### config.mk
export PLATFORM = asap7
export DESIGN_NAME = spi_slave_gen
export DESIGN_NICKNAME = d
export VERILOG_FILES = /design/src/rtl/spi_slave_gen.sv
export SDC_FILE = /design/constraint.sdc
export NUM_CORES = 1
export LEC_CHECK = 0
export BUFFER_PORTS_ARGS = -buffer_cell BUFx4_ASAP7_75t_R
export CAP_MARGIN = 20
export CORE_MARGIN = 1
export CORE_UTILIZATION = 35
export CORNER = WC
export CTS_BUF_LIST = BUFx4_ASAP7_75t_R BUFx8_ASAP7_75t_R
export DETAILED_ROUTE_END_ITERATION = 7
export SKIP_LAST_GASP = 1
export SYNTH_ARGS = -nofsm -noshare
export SYNTH_HDL_FRONTEND = slang
export SYNTH_SLANG_ARGS = --single-unit
### constraint.sdc
# times in ps, capacitances in fF
create_clock -name clk_in -period 560 [get_ports clk_in]
set_input_delay 56 -clock clk_in [delete_from_list [all_inputs] [get_ports clk_in]]
set_output_delay 56 -clock clk_in [all_outputs]
set_load 1 [all_outputs]
### src/rtl/spi_slave_gen.sv
// SPI slave with 2-FF pin synchronisers, configurable mode, width and bit order.
// Define SPI_SLAVE_GEN_TX_EN to build the MISO transmit path; otherwise RX only.
module spi_slave_gen #(
  parameter int DATA_WIDTH = 8,
  parameter int SPI_MODE   = 0,
  parameter int MSB_FIRST  = 1
) (
  input  logic                  clk_in,
  input  logic                  reset_in,
  input  logic                  spi_sclk_in,
  input  logic                  spi_cs_in,
  input  logic                  spi_mosi_in,
  output logic                  spi_miso_out,
  output logic                  spi_miso_oe_out,
  output logic [DATA_WIDTH-1:0] data_out,
  output logic                  data_valid_out,
  output logic                  transaction_valid_out,
  input  logic [DATA_WIDTH-1:0] tx_data_in,
  input  logic                  tx_load_in,
  output logic                  tx_ready_out
);

  localparam bit CPOL     = ((SPI_MODE >> 1) & 1) != 0;
  localparam bit CPHA     = (SPI_MODE & 1) != 0;
  localparam bit SMP_RISE = (CPOL == CPHA);
  localparam bit MSBF     = (MSB_FIRST != 0);
  localparam int CW       = $clog2(DATA_WIDTH);
  localparam logic [CW-1:0] LAST = CW'(DATA_WIDTH - 1);

  logic r_cs_s1, r_cs_s2, r_cs_d;
  logic r_sclk_s1, r_sclk_s2, r_sclk_d;
  logic r_mosi_s1, r_mosi_s2;

  always_ff @(posedge clk_in) begin
    if (reset_in) begin
      r_cs_s1   <= 1'b1;
      r_cs_s2   <= 1'b1;
      r_cs_d    <= 1'b1;
      r_sclk_s1 <= 1'b0;
      r_sclk_s2 <= 1'b0;
      r_sclk_d  <= 1'b0;
      r_mosi_s1 <= 1'b0;
      r_mosi_s2 <= 1'b0;
    end else begin
      r_cs_s1   <= spi_cs_in;
      r_cs_s2   <= r_cs_s1;
      r_cs_d    <= r_cs_s2;
      r_sclk_s1 <= spi_sclk_in;
      r_sclk_s2 <= r_sclk_s1;
      r_sclk_d  <= r_sclk_s2;
      r_mosi_s1 <= spi_mosi_in;
      r_mosi_s2 <= r_mosi_s1;
    end
  end

  // Arm only once CS is seen high through a flushed synchroniser,
  // so a reset released mid-frame cannot start on a misaligned bit.
  logic [1:0] r_flush;
  logic       r_armed;

  always_ff @(posedge clk_in) begin
    if (reset_in) begin
      r_flush <= 2'd0;
      r_armed <= 1'b0;
    end else begin
      if (r_flush != 2'd3)
        r_flush <= r_flush + 2'd1;
      if (r_flush == 2'd3 && r_cs_s2)
        r_armed <= 1'b1;
    end
  end

  logic w_rise, w_fall, w_active, w_cs_fall;
  logic w_sample, w_shift, w_last;

  assign w_rise    = r_sclk_s2 & ~r_sclk_d;
  assign w_fall    = ~r_sclk_s2 & r_sclk_d;
  assign w_active  = r_armed & ~r_cs_s2;
  assign w_cs_fall = w_active & r_cs_d;
  assign w_sample  = w_active & (SMP_RISE ? w_rise : w_fall);
  assign w_shift   = w_active & (SMP_RISE ? w_fall : w_rise);

  assign transaction_valid_out = ~r_cs_s2;

  logic [CW-1:0]         r_cnt;
  logic [DATA_WIDTH-1:0] r_rx;
  logic [DATA_WIDTH-1:0] r_data;
  logic                  r_dv;
  logic [DATA_WIDTH-1:0] w_rx_next;

  assign w_last    = w_sample & (r_cnt == LAST);
  assign w_rx_next = MSBF ? {r_rx[DATA_WIDTH-2:0], r_mosi_s2}
                          : {r_mosi_s2, r_rx[DATA_WIDTH-1:1]};

  always_ff @(posedge clk_in) begin
    if (reset_in) begin
      r_cnt  <= '0;
      r_rx   <= '0;
      r_data <= '0;
      r_dv   <= 1'b0;
    end else begin
      r_dv <= 1'b0;
      if (!w_active) begin
        r_cnt <= '0;
        r_rx  <= '0;
      end else if (w_sample) begin
        r_rx <= w_rx_next;
        if (w_last) begin
          r_cnt  <= '0;
          r_data <= w_rx_next;
          r_dv   <= 1'b1;
        end else begin
          r_cnt <= r_cnt + 1'b1;
        end
      end
    end
  end

  assign data_out       = r_data;
  assign data_valid_out = r_dv;

`ifdef SPI_SLAVE_GEN_TX_EN
  logic [DATA_WIDTH-1:0] r_hold;
  logic [DATA_WIDTH-1:0] r_tx_sh;
  logic [DATA_WIDTH-1:0] w_next_word;
  logic                  r_hold_full;
  logic                  r_miso;
  logic                  w_bound;

  function automatic logic f_head(input logic [DATA_WIDTH-1:0] x);
    return MSBF ? x[DATA_WIDTH-1] : x[0];
  endfunction

  function automatic logic [DATA_WIDTH-1:0] f_adv(
    input logic [DATA_WIDTH-1:0] x
  );
    return MSBF ? (x << 1) : (x >> 1);
  endfunction

  assign w_next_word = r_hold_full ? r_hold : '0;
  assign w_bound = CPHA ? (w_shift && (r_cnt == '0))
                        : (w_cs_fall || w_last);

  // r_tx_sh keeps the not-yet-driven bits front-aligned for the next shift.
  always_ff @(posedge clk_in) begin
    if (reset_in) begin
      r_hold      <= '0;
      r_hold_full <= 1'b0;
      r_tx_sh     <= '0;
      r_miso      <= 1'b0;
    end else begin
      if (w_bound)
        r_hold_full <= 1'b0;
      if (tx_load_in && (!r_hold_full || w_bound)) begin
        r_hold      <= tx_data_in;
        r_hold_full <= 1'b1;
      end
      if (!w_active) begin
        r_tx_sh <= '0;
        r_miso  <= 1'b0;
      end else if (w_bound) begin
        if (CPHA || w_cs_fall) begin
          r_miso  <= f_head(w_next_word);
          r_tx_sh <= f_adv(w_next_word);
        end else begin
          r_tx_sh <= w_next_word;
        end
      end else if (w_shift) begin
        r_miso  <= f_head(r_tx_sh);
        r_tx_sh <= f_adv(r_tx_sh);
      end
    end
  end

  assign spi_miso_out    = r_miso;
  assign spi_miso_oe_out = transaction_valid_out;
  assign tx_ready_out    = ~r_hold_full;
`else
  logic w_unused_tx;
  assign w_unused_tx     = ^{tx_data_in, tx_load_in};
  assign spi_miso_out    = 1'b0;
  assign spi_miso_oe_out = 1'b0;
  assign tx_ready_out    = 1'b0;
`endif

endmodule

==> summary by stage, run 1 <==
Critical path
For this design, the slowest cell found on the critical path is OR5x1_ASAP7_75t_R. The largest fanout of any net on the critical path is 12. The arrival time at the worst endpoint is 450 ps. The path type of the worst setup path is flop to flop. Data on the critical path is required at its endpoint by 616 ps. STA classifies the critical path endpoint as a flop. Traced cell by cell, the critical path runs through OR2x2 -> OR5x1 -> NOR2x2 -> OA211x2. The maximum cell stage delay along the critical path is 131 ps. The nature of the critical path startpoint is a flop.

Logic synthesis
The cell count after synthesis came out at 126. For this run, the number of Yosys warnings is 1. The share of the yosys chip area belonging to registers is 49.6%. The number of different library cells in the post-synthesis netlist is 21.

After synthesis the netlist holds a flip-flop and latch count of 29. Dividing the synthesized area by the synthesized cell count gives 0.135 um2. The netlist area before placement is 17.0 um2.

CTS
The clock net in this run drives a total of 29 sinks. Clock tree synthesis inserted a total of 5 buffers. The buffer cell driving the clock tree root is BUFx4_ASAP7_75t_R.

The clock slew seen by the registers of the worst setup and hold paths is 29 ps. The TritonCTS clock tree is built. The maximum number of buffers from clock root to sink is 2.

In this run, post-CTS repair resized a total of 0 instances. The insertion delay to the later sink of the worst-skew pair is 76 ps. In this run the post-CTS setup repair buffer count came out at 0. The H-tree was split into 2 levels.

The number of buffers added to fix hold violations after cts is 0.

Global routing
The number of global-route vias before repair came to 902. The maximum number of pins on one net before global-route repair is 14. Global routing consumed, over all layers together, 4.13% of the routing resources. The total overflow reported by the global router is 0.

The first global-routing pass estimated 400 um of wire.

STA
The final count of hold timing violations is 0. Setup repair after global routing left no endpoint under its margin. The final setup violation count is 0. Across the routed clock network, the largest skew measured is 4.44 ps. The highest clock rate is 2.54 GHz. The time the final worst path needs with I/O delays and setup is 394 ps. For the final routed database, the setup TNS stands at 0 ps. The transition at the pin with the smallest max-transition slack is 158 ps. The number of pins exceeding their max-slew limit in the final report is 0. The final critical-path setup slack is 166 ps. Across all hold checks on the routed design, the worst slack comes to 11.9 ps.

Measured against its own limit, the worst slew margin works out to 50.7%. After layout, the worst path uses 70.4% of the clock period.

Power
IR analysis of the VDD net gives a maximum drop of 1.01 mV. For this design the ratio of total power to cell area is 4770 mW/mm2. The share of total power dissipated in combinational logic is 3.3%. The share of total power dissipated in the clock network is 41.9%.

The analysis attributes to net switching a power of 0.0000181 W. In this run the static leakage power is 237 nW. The switching fraction of total power is 19.9%. The internal power of the cells totals 0.0000727 W.

The sequential group share of total power is 54.8%.

Drt
The wire length on M2 is 94 um. The count of nets left with antenna violations once routing finished came out at 0. The count of vias placed by the detailed router is 953. In the detailed route, the total length drawn on M4 is 19 um. The final wirelength is 224 um. The highest metal layer with signal wires is M5. After detailed routing, the number of remaining DRC violations is 0. The per-cell via count in the routed design is 5.21. The number of detailed-routing iterations run before antenna repair is 3. The number of DRC markers in iteration 0 is 12. The routed wire length per instance is 1.22 um.

Summed over all nets, wire length on M3 after detailed routing comes to 98 um.

Placed design
The wire-length estimate of the detail-placed layout is 167 um. The instance area at placement is 18.2 um2. Routability-driven placement finished with a final weighted congestion of 0.481. The number of I/O port buffers is 14. After detailed placement, the design holds a cell count of 175.

The setup slack after placement is 166 ps.

Final layout
The number of diodes added for antenna fixing is 0. The number of nets in the final layout is 146. The share of post-route cells with drive strength above 1 is 28.6%. The area growth from synthesis to layout is 11.9%. The number of standard cells in the layout, taps in and fillers out is 183. The total non-filler cell area in the finished layout is 19.1 um2.

Floorplanning
The starting utilization of the core area is 36.5%. 27 I/O pins were placed. The die boundary height is 8.98 um. The floorplan step defined a core boundary enclosing 46.7 um2. The floorplan step set the die width to 8.98 um.

The number of cell rows is 25. The floorplan step defined a die boundary enclosing 80.6 um2.

Worst hold path
The class of the tightest hold or removal check is primary input to flop.

Job
The max-cap violation count is 0.

Run status
The run finished with clean final reports.
worst max-delay path: cells and delay by family (launching register included):
family | cells | cell delay (ps)
flops | 1 | 93
simple gates | 3 | 225
compound gates | 1 | 53
path summary, 6_finish.rpt:
kind / start / endpoint / slack [ps] / cells after the start
setup reg to reg: r_cnt[0] / data_out[0] / 166 / 4
hold / removal: reset_in / r_armed / 12 / 2
setup / recovery: r_cnt[0] / data_out[0] / 166 / 4
hold reg to reg: r_cs_s1 / r_cs_s2 / 69 / 1
synth_stat cells:
library cell          count  area share [%]
AND2x2_ASAP7_75t_R        2             1.0
AND4x1_ASAP7_75t_R        1            0.60
AND5x1_ASAP7_75t_R        1            0.68
AO21x1_ASAP7_75t_R        8             4.1
AOI21x1_ASAP7_75t_R       9             6.2
BUFx2_ASAP7_75t_R         8             3.4
BUFx5_ASAP7_75t_R         1            0.68
BUFx6f_ASAP7_75t_R        8             6.8
DFFHQNx1_ASAP7_75t_R     29              50
INVx1_ASAP7_75t_R        25             6.4
NAND2x1_ASAP7_75t_R       2             1.0
NOR2x1_ASAP7_75t_R        5             2.6
NOR2x2_ASAP7_75t_R        1            0.86
NOR3x1_ASAP7_75t_R        1            0.94
OA211x2_ASAP7_75t_R       8             5.5
OA21x2_ASAP7_75t_R        1            0.60
OR2x2_ASAP7_75t_R         2             1.0
OR3x1_ASAP7_75t_R        10             5.1
OR5x1_ASAP7_75t_R         1            0.68
TIELOx1_ASAP7_75t_R       1            0.26
XNOR2x2_ASAP7_75t_R       2             1.9
registers in the layout, indices dropped and copies added (netlist names):
register        flops
r_cs_s1             1
data_valid_out      1
r_rx                7
r_cs_s2             1
r_sclk_s2           1
r_sclk_d            1
r_mosi_s1           1
data_out            8
r_sclk_s1           1
r_armed             1
r_flush             2
r_mosi_s2           1
r_cnt               3
power by group through the flow:
stage	sequential, W	combinational (W)	clock, W
after floorplan	0.0000515	0.00000265	0
after global placement	0.0000516	0.00000301	0
after detailed placement	0.0000516	0.00000304	0
after CTS	0.0000499	0.00000305	0.0000385
after global routing	0.0000499	0.00000322	0.0000401
final	0.0000499	0.00000301	0.0000382
final cells by class:
| type | count | area, um2 |
|---|---|---|
| Timing Repair Buffer | 14 | 1.43 |
| Clock buffer | 7 | 0.860 |
| Clock inverter | 1 | 0.0583 |
| Sequential cell | 29 | 8.46 |
| Fill cell | 222 | 27.6 |
| Tie cell | 3 | 0.131 |
| Multi-Input combinational cell | 54 | 5.58 |
| Tap cell | 50 | 1.46 |
| Inverter | 25 | 1.09 |
metrics by stage:
| step | total power, W | util [%] |
|---|---|---|
| 2_1_floorplan | 0.0000542 | - |
| 3_3_place_gp | 0.0000546 | 38.9 |
| 3_5_place_dp | 0.0000547 | 38.9 |
| 4_1_cts | 0.0000914 | 40.9 |
| 5_1_grt | 0.0000932 | 40.9 |
| 6_report | 0.0000910 | 40.9 |
cells in the final DEF, fill, tap and decap left out, types with 2 or more instances in the layout:
master,synthesis,layout
OA211x2_ASAP7_75t_R,8,8
BUFx4_ASAP7_75t_R,0,19
NOR2x1_ASAP7_75t_R,5,5
INVx1_ASAP7_75t_R,25,25
XNOR2x2_ASAP7_75t_R,2,2
NAND2x1_ASAP7_75t_R,2,2
OR3x1_ASAP7_75t_R,10,10
AND2x2_ASAP7_75t_R,2,2
BUFx8_ASAP7_75t_R,0,2
DFFHQNx1_ASAP7_75t_R,29,29
OR2x2_ASAP7_75t_R,2,2
AO21x1_ASAP7_75t_R,8,8
TIELOx1_ASAP7_75t_R,1,3
AOI21x1_ASAP7_75t_R,9,9
routing by layer:
metal  global-route usage (%)  vias to the layer above
M7                          0                        -
M5                       2.53                        0
M1                          -                      396
M3                       7.30                       38
M4                       2.52                       13
M2                       8.11                      506
M6                          0                        0
cells by family (layout without fill, tap and decap cells):
logic type	Yosys count	after routing	synth area share (%)
buffers and inverters	42	47	17.4
DFF	29	29	49.6
AOI/OAI and AO/OA	26	26	16.3
and+or+nand+nor	26	26	14.5
xor gates and xnor gates	2	2	1.88
other	1	3	0.257
(Power assumes the default switching activity.)
==> inputs of run 2 (changes only) <==
==> constraint.sdc (replaced) <==
# times in ps, capacitances in fF
create_clock -name clk_in -period 340 [get_ports clk_in]
set_input_delay 34 -clock clk_in [delete_from_list [all_inputs] [get_ports clk_in]]
set_output_delay 34 -clock clk_in [all_outputs]
set_load 1 [all_outputs]
==> summary by stage, run 2 (synthesized netlist as in run 1, its figures left out) <==
STA
The worst max-slew margin expressed relative to the limit is 52.2%. After layout, the minimum clock period comes to 338 ps. The final setup violation count is 0. For the pin with the worst max-slew slack, the measured transition is 153 ps. Setup repair after global routing could not meet its margin everywhere. The setup skew after layout is 3.80 ps.

Based on the critical path, the design can be clocked at up to 2.96 GHz. The final count of hold timing violations was 0. The part of the cycle the worst path needs is 99.4%. The number of pins exceeding their max-slew limit in the final report is 0. The setup TNS is 0 ps.

Final layout
The share of post-route cells with drive strength above 1 is 35.4%. The library cell used most frequently in the layout, excluding fill and tap cells, is DFFHQNx1_ASAP7_75t_R. After the last flow step, the layout net total stands at 160. The top cell types in the final layout, fill and taps aside, are DFFHQNx1_ASAP7_75t_R, INVx1_ASAP7_75t_R, BUFx4_ASAP7_75t_R.

The register with the most flip-flops in the layout has 8 of them. The number of diodes added for antenna fixing is 0. The utilization of the core after routing is 43.0%. From synthesis to final layout, the design area changed by 17.7%. The number of standard cells in the layout, taps in and fillers out is 197.

CTS
The clock slew seen by the registers of the worst setup and hold paths is 27 ps. The maximum number of buffers from clock root to sink is 2. The TritonCTS clock tree is built. The buffer cell driving the clock tree root is BUFx4_ASAP7_75t_R.

The tree built by TritonCTS fans out to 29 sinks. The number of clock buffers added by TritonCTS is 5. CTS built an H-tree with a depth of 2. The insertion delay to the later sink of the worst-skew pair is 75 ps.

Floorplanning
27 I/O pins were placed. The die is 8.98 um wide. The floorplan step defined a die boundary enclosing 80.6 um2.

For this configuration, the core starts out at a cell density of 36.5%. The initialized floorplan defines 25 standard-cell rows. The die boundary height is 8.98 um. The area of the core is 46.7 um2.

Global routing
Global routing finished with a remaining overflow of 0. The number of global-route vias before repair is 950. The global-route wire length before repair is 392 um. Entering global routing, the biggest net connects 14 pins. Global routing used 4.10% of the available tracks.

Placed design
The final weighted congestion in routability-driven placement is 0.486. The detailed placer's ending HPWL is 170 um. Port buffering added 14 buffers. The number of placed cells counting well taps is 182.

Drt
The count of vias placed by the detailed router is 953. The first TritonRoute pass finished after 2 iterations. The per-cell via count in the routed design is 4.84. For this block, the routed nets add up to 227 um of wire. The routed wire length per instance is 1.15 um. After detailed routing, the number of remaining DRC violations is 0.

The number of DRC markers in iteration 0 is 6. In this run the remaining antenna-violating nets after routing total 0.

Critical path
The nature of the critical path startpoint is a flop. The path type of the worst setup path is flop to flop. STA puts the critical path data required time at 409 ps. STA puts the critical path data arrival time at 407 ps. The worst setup path is captured at a flop. Of all nets on the critical path, the largest fanout is 12.

Power
VDD sags by at most 1.16 mV. The total power density per cell area is 7240 mW/mm2. In this run the static leakage power is 258 nW.

Worst hold path
The class of the tightest hold or removal check is primary input to flop.

Run status
The run finished with clean final reports.

Job
Across the run, the number of max-cap violations was 0.
## run 2: changes by cell type in the layout (fill, tap and decap cells not counted)
cell / change
BUFx6f_ASAP7_75t_R: +1
BUFx2_ASAP7_75t_R: +13
BUFx8_ASAP7_75t_R: -2
INVx2_ASAP7_75t_R: -1
BUFx4_ASAP7_75t_R: +3
## run 2: power by group
group          switching [W]  internal (W)
Combinational     0.00000286    0.00000301
Sequential       0.000000960     0.0000808
Clock              0.0000245     0.0000328
## run 2: layout make-up
cell class	count	area (um2)
inverters	25	1.09
fillers	252	26.6
repair buffers	28	2.52
flip-flops and latches	29	8.46
multi-input cells	54	5.58
well taps	50	1.46
tie cells	3	0.131
clock buffers	8	0.816
## run 2: per-stage QoR
stage	power (W)	setup slack [ps]	instance area [um2]	hold slack (ps)
floorplan	0.0000891	-33.5	17.2	43.6
global placement	0.0000902	6.15	18.7	68.6
detailed placement	0.0000903	2.59	18.7	70.5
CTS	0.000146	1.80	19.9	3.43
global route	0.000149	-4.92	20.1	0.909
finish	0.000145	2.17	20.1	5.15
## run 2: repair_timing
action / CTS / global route
setup buffers: 2 / 2
gates resized for setup: 0 / 0
endpoints found under the setup margin: 2 / 8
hold buffers: 3 / 0
endpoints found under the hold margin: 8 / 0
gates cloned: 0 / 0
## run 2: worst max-delay path, stage by stage, from the launching register on
cell	delay, ps
DFFHQNx1_ASAP7_75t_R	82
OR2x2_ASAP7_75t_R	41
OR5x1_ASAP7_75t_R	70
BUFx6f_ASAP7_75t_R	39
OR3x1_ASAP7_75t_R	45
OA211x2_ASAP7_75t_R	54
## run 2: path summary, 6_finish.rpt
check / start / to / slack, ps / cells past startpoint
max: r_cnt[0] / data_out[1] / 2 / 5
min: spi_cs_in / r_cs_s1 / 5 / 2
max reg2reg: r_cnt[0] / data_out[1] / 2 / 5
min reg2reg: r_cs_s1 / r_cs_s2 / 66 / 1
## run 2: metal layers
layer	track usage, %	vias up	routed length (um)
M1	-	424	-
M2	7.65	473	92
M3	7.75	42	105
M4	2.15	14	17
M5	2.69	0	10
M6	0	0	0
M7	0	-	0
==> inputs of run 3 (changes only) <==
--- a/config.mk
+++ b/config.mk
@@ -12,6 +12,7 @@
 export CORNER = WC
 export CTS_BUF_LIST = BUFx4_ASAP7_75t_R BUFx8_ASAP7_75t_R
 export DETAILED_ROUTE_END_ITERATION = 7
+export MAX_ROUTING_LAYER = M5
 export SKIP_LAST_GASP = 1
 export SYNTH_ARGS = -nofsm -noshare
 export SYNTH_HDL_FRONTEND = slang
==> constraint.sdc (replaced) <==
# times in ps, capacitances in fF
create_clock -name clk_in -period 340 [get_ports clk_in]
set_input_delay 68 -clock clk_in [delete_from_list [all_inputs] [get_ports clk_in]]
set_output_delay 68 -clock clk_in [all_outputs]
set_load 1 [all_outputs]
==> summary by stage, run 3 (synthesized netlist as in run 1, its figures left out) <==
Drt
The post-route antenna net violation count is 0. The count of vias placed by the detailed router is 941. After the first detailed-routing iteration, the DRC count stood at 10. After detailed routing, the average wire length per cell comes to 1.16 um. The pre-antenna-repair detailed-routing pass consisted of 2 iterations. Using the TritonRoute via totals, the vias-per-cell ratio works out to 4.85. Wires add up to 226 um. The post-route DRC violation count is 0.

STA
On the final layout, the worst clock skew is 3.82 ps. The number of pins exceeding their max-slew limit in the final report is 0. The highest clock rate is 2.96 GHz. The transition at the pin with the smallest max-transition slack is 152 ps. Setup repair after global routing could not meet its margin everywhere.

The routed design could run at a clock period as short as 338 ps. The final setup violation count is 0. The worst max-slew margin expressed relative to the limit is 52.4%. The final count of hold timing violations is 0. The part of the cycle the worst path needs is 99.5%.

Critical path
The worst path required time is 409 ps. At the worst endpoint, the arrival time is 408 ps. The largest fanout of any net on the critical path is 12.

The worst setup path is of the flop to flop kind. The kind of capture point of the worst setup path is a flop. STA classifies the critical path startpoint as a flop.

Final layout
The count of cells in the finished layout, fillers not included, comes to 194. After filler insertion, the fill cell instance count of the layout stands at 252. The top cell types in the final layout, fill and taps aside, are DFFHQNx1_ASAP7_75t_R, INVx1_ASAP7_75t_R, BUFx4_ASAP7_75t_R. The finished cells cover 19.8 um2. Leaving out fill and tap cells, the most frequent cell in the layout is DFFHQNx1_ASAP7_75t_R.

The number of diodes added for antenna fixing is 0. The share of post-route cells with drive strength above 1 is 34.0%. After the last flow step, the layout net total stands at 157. The flip-flop count of the largest register after layout is 8. From synthesis to final layout, the design area changed by 16.4%.

Power
The clock power share is 39.6%. The static leakage is 255 nW. The analysis attributes to net switching a power of 0.0000282 W. The total power density per cell area is 7300 mW/mm2. Across the VDD grid, the largest voltage drop is 1.15 mV. The internal cell power is 0.000116 W. The combinational fraction of design power is 3.9%. Net switching is 19.5% of the power.

The sequential group share of total power is 56.5%.

Global routing
The total routing usage reported by global routing is 5.32%. The number of global-route vias before repair is 933. The global-route wire length before repair is 387 um. The maximum number of pins on one net before global-route repair is 14. The total overflow left after global routing is 0.

Placed design
The detailed placer's ending HPWL is 170 um. The final weighted congestion in routability-driven placement is 0.525. Port buffering added 14 buffers. The number of placed cells counting well taps is 182.

The instance area at placement is 18.7 um2.

CTS
The maximum number of buffers from clock root to sink is 2. The TritonCTS clock tree is built. The number of clock buffers added by TritonCTS is 5.

The buffer cell driving the clock tree root is BUFx4_ASAP7_75t_R. The clock slew seen by the registers of the worst setup and hold paths is 27 ps. Clock latency on the worst-skew pair, taken at its later pin, is 76 ps. For this design, the sink count on the clock tree is 29.

The number of gates resized after CTS was 0. In this run the number of H-tree levels came out at 2.

Floorplanning
Measured along the y axis, the die boundary spans 8.98 um. The floorplan step defined a die boundary enclosing 80.6 um2. The number of I/O pins is 27. The starting utilization of the core area is 36.5%. In this run the horizontal extent of the chip is 8.98 um. The area of the core is 46.7 um2. The number of cell rows is 25.

Worst hold path
The class of the tightest hold or removal check is primary input to flop.

Run status
The flow ran to the end, and the final reports show no timing, DRC or antenna violations.

Job
Across the run, the number of max-cap violations was 0.
==> run 3: cell types whose count changed in the layout (fill, tap and decap cells not counted), sizes merged <==
cell	delta
BUF	-3
==> run 3: metal layers <==
metal  global-route usage (%)  routed length, um
M2                       7.93                 94
M3                       7.55                104
M4                       1.99                 16
M5                       2.69                 10
M6                          -                  0
M7                          -                  0
==> run 3: final timing paths <==
kind | start | to | slack (ps) | depth (start not counted)
min reg2reg | r_cs_s1 | r_cs_s2 | 66 | 1
max reg2reg | r_cnt[0] | data_out[1] | 2 | 5
min | reset_in | r_armed | 26 | 2
max | r_cnt[0] | data_out[1] | 2 | 5
==> run 3: metrics by stage <==
step | setup TNS (ps) | hold slack, ps | worst slack, ps | util, % | power (W)
after floorplan | -238 | 67.4 | -33.5 | - | 0.0000891
after global placement | 0 | 68.6 | 6.10 | 40.2 | 0.0000902
after detailed placement | 0 | 70.5 | 2.54 | 40.2 | 0.0000903
after CTS | 0 | 24.5 | 1.77 | 42.2 | 0.000146
after global routing | -21.5 | 24.7 | -4.92 | 42.5 | 0.000149
final | 0 | 25.5 | 1.70 | 42.5 | 0.000145
==> run 3: power groups by stage <==
stage	Sequential (W)	Combinational [W]	Clock, W
global route	0.0000819	0.00000595	0.0000609
CTS	0.0000819	0.00000564	0.0000583
detailed placement	0.0000847	0.00000563	0
global placement	0.0000847	0.00000558	0
finish	0.0000819	0.00000559	0.0000574
floorplan	0.0000848	0.00000426	0
==> run 3: critical path, cell delays in order (launching register included) <==
cell and delay [ps]:
DFFHQNx1_ASAP7_75t_R 83, OR2x2_ASAP7_75t_R 41, OR5x1_ASAP7_75t_R 70, BUFx6f_ASAP7_75t_R 39
OR3x1_ASAP7_75t_R 45, OA211x2_ASAP7_75t_R 54
==> run 3: cell type report <==
| cell class | instances | area [um2] | area share (%) |
|---|---|---|---|
| Clock buffer | 8 | 0.816 | 4.11 |
| Sequential cell | 29 | 8.46 | 42.6 |
| Tap cell | 50 | 1.46 | 7.35 |
| Multi-Input combinational cell | 54 | 5.58 | 28.1 |
| Timing Repair Buffer | 25 | 2.30 | 11.6 |
| Tie cell | 3 | 0.131 | 0.661 |
| Inverter | 25 | 1.09 | 5.51 |
==> run 3: what timing repair did <==
| action | in CTS | in global routing |
|---|---|---|
| setup endpoints to repair | 2 | 8 |
| setup buffers | 2 | 2 |
| hold buffers | 0 | 0 |
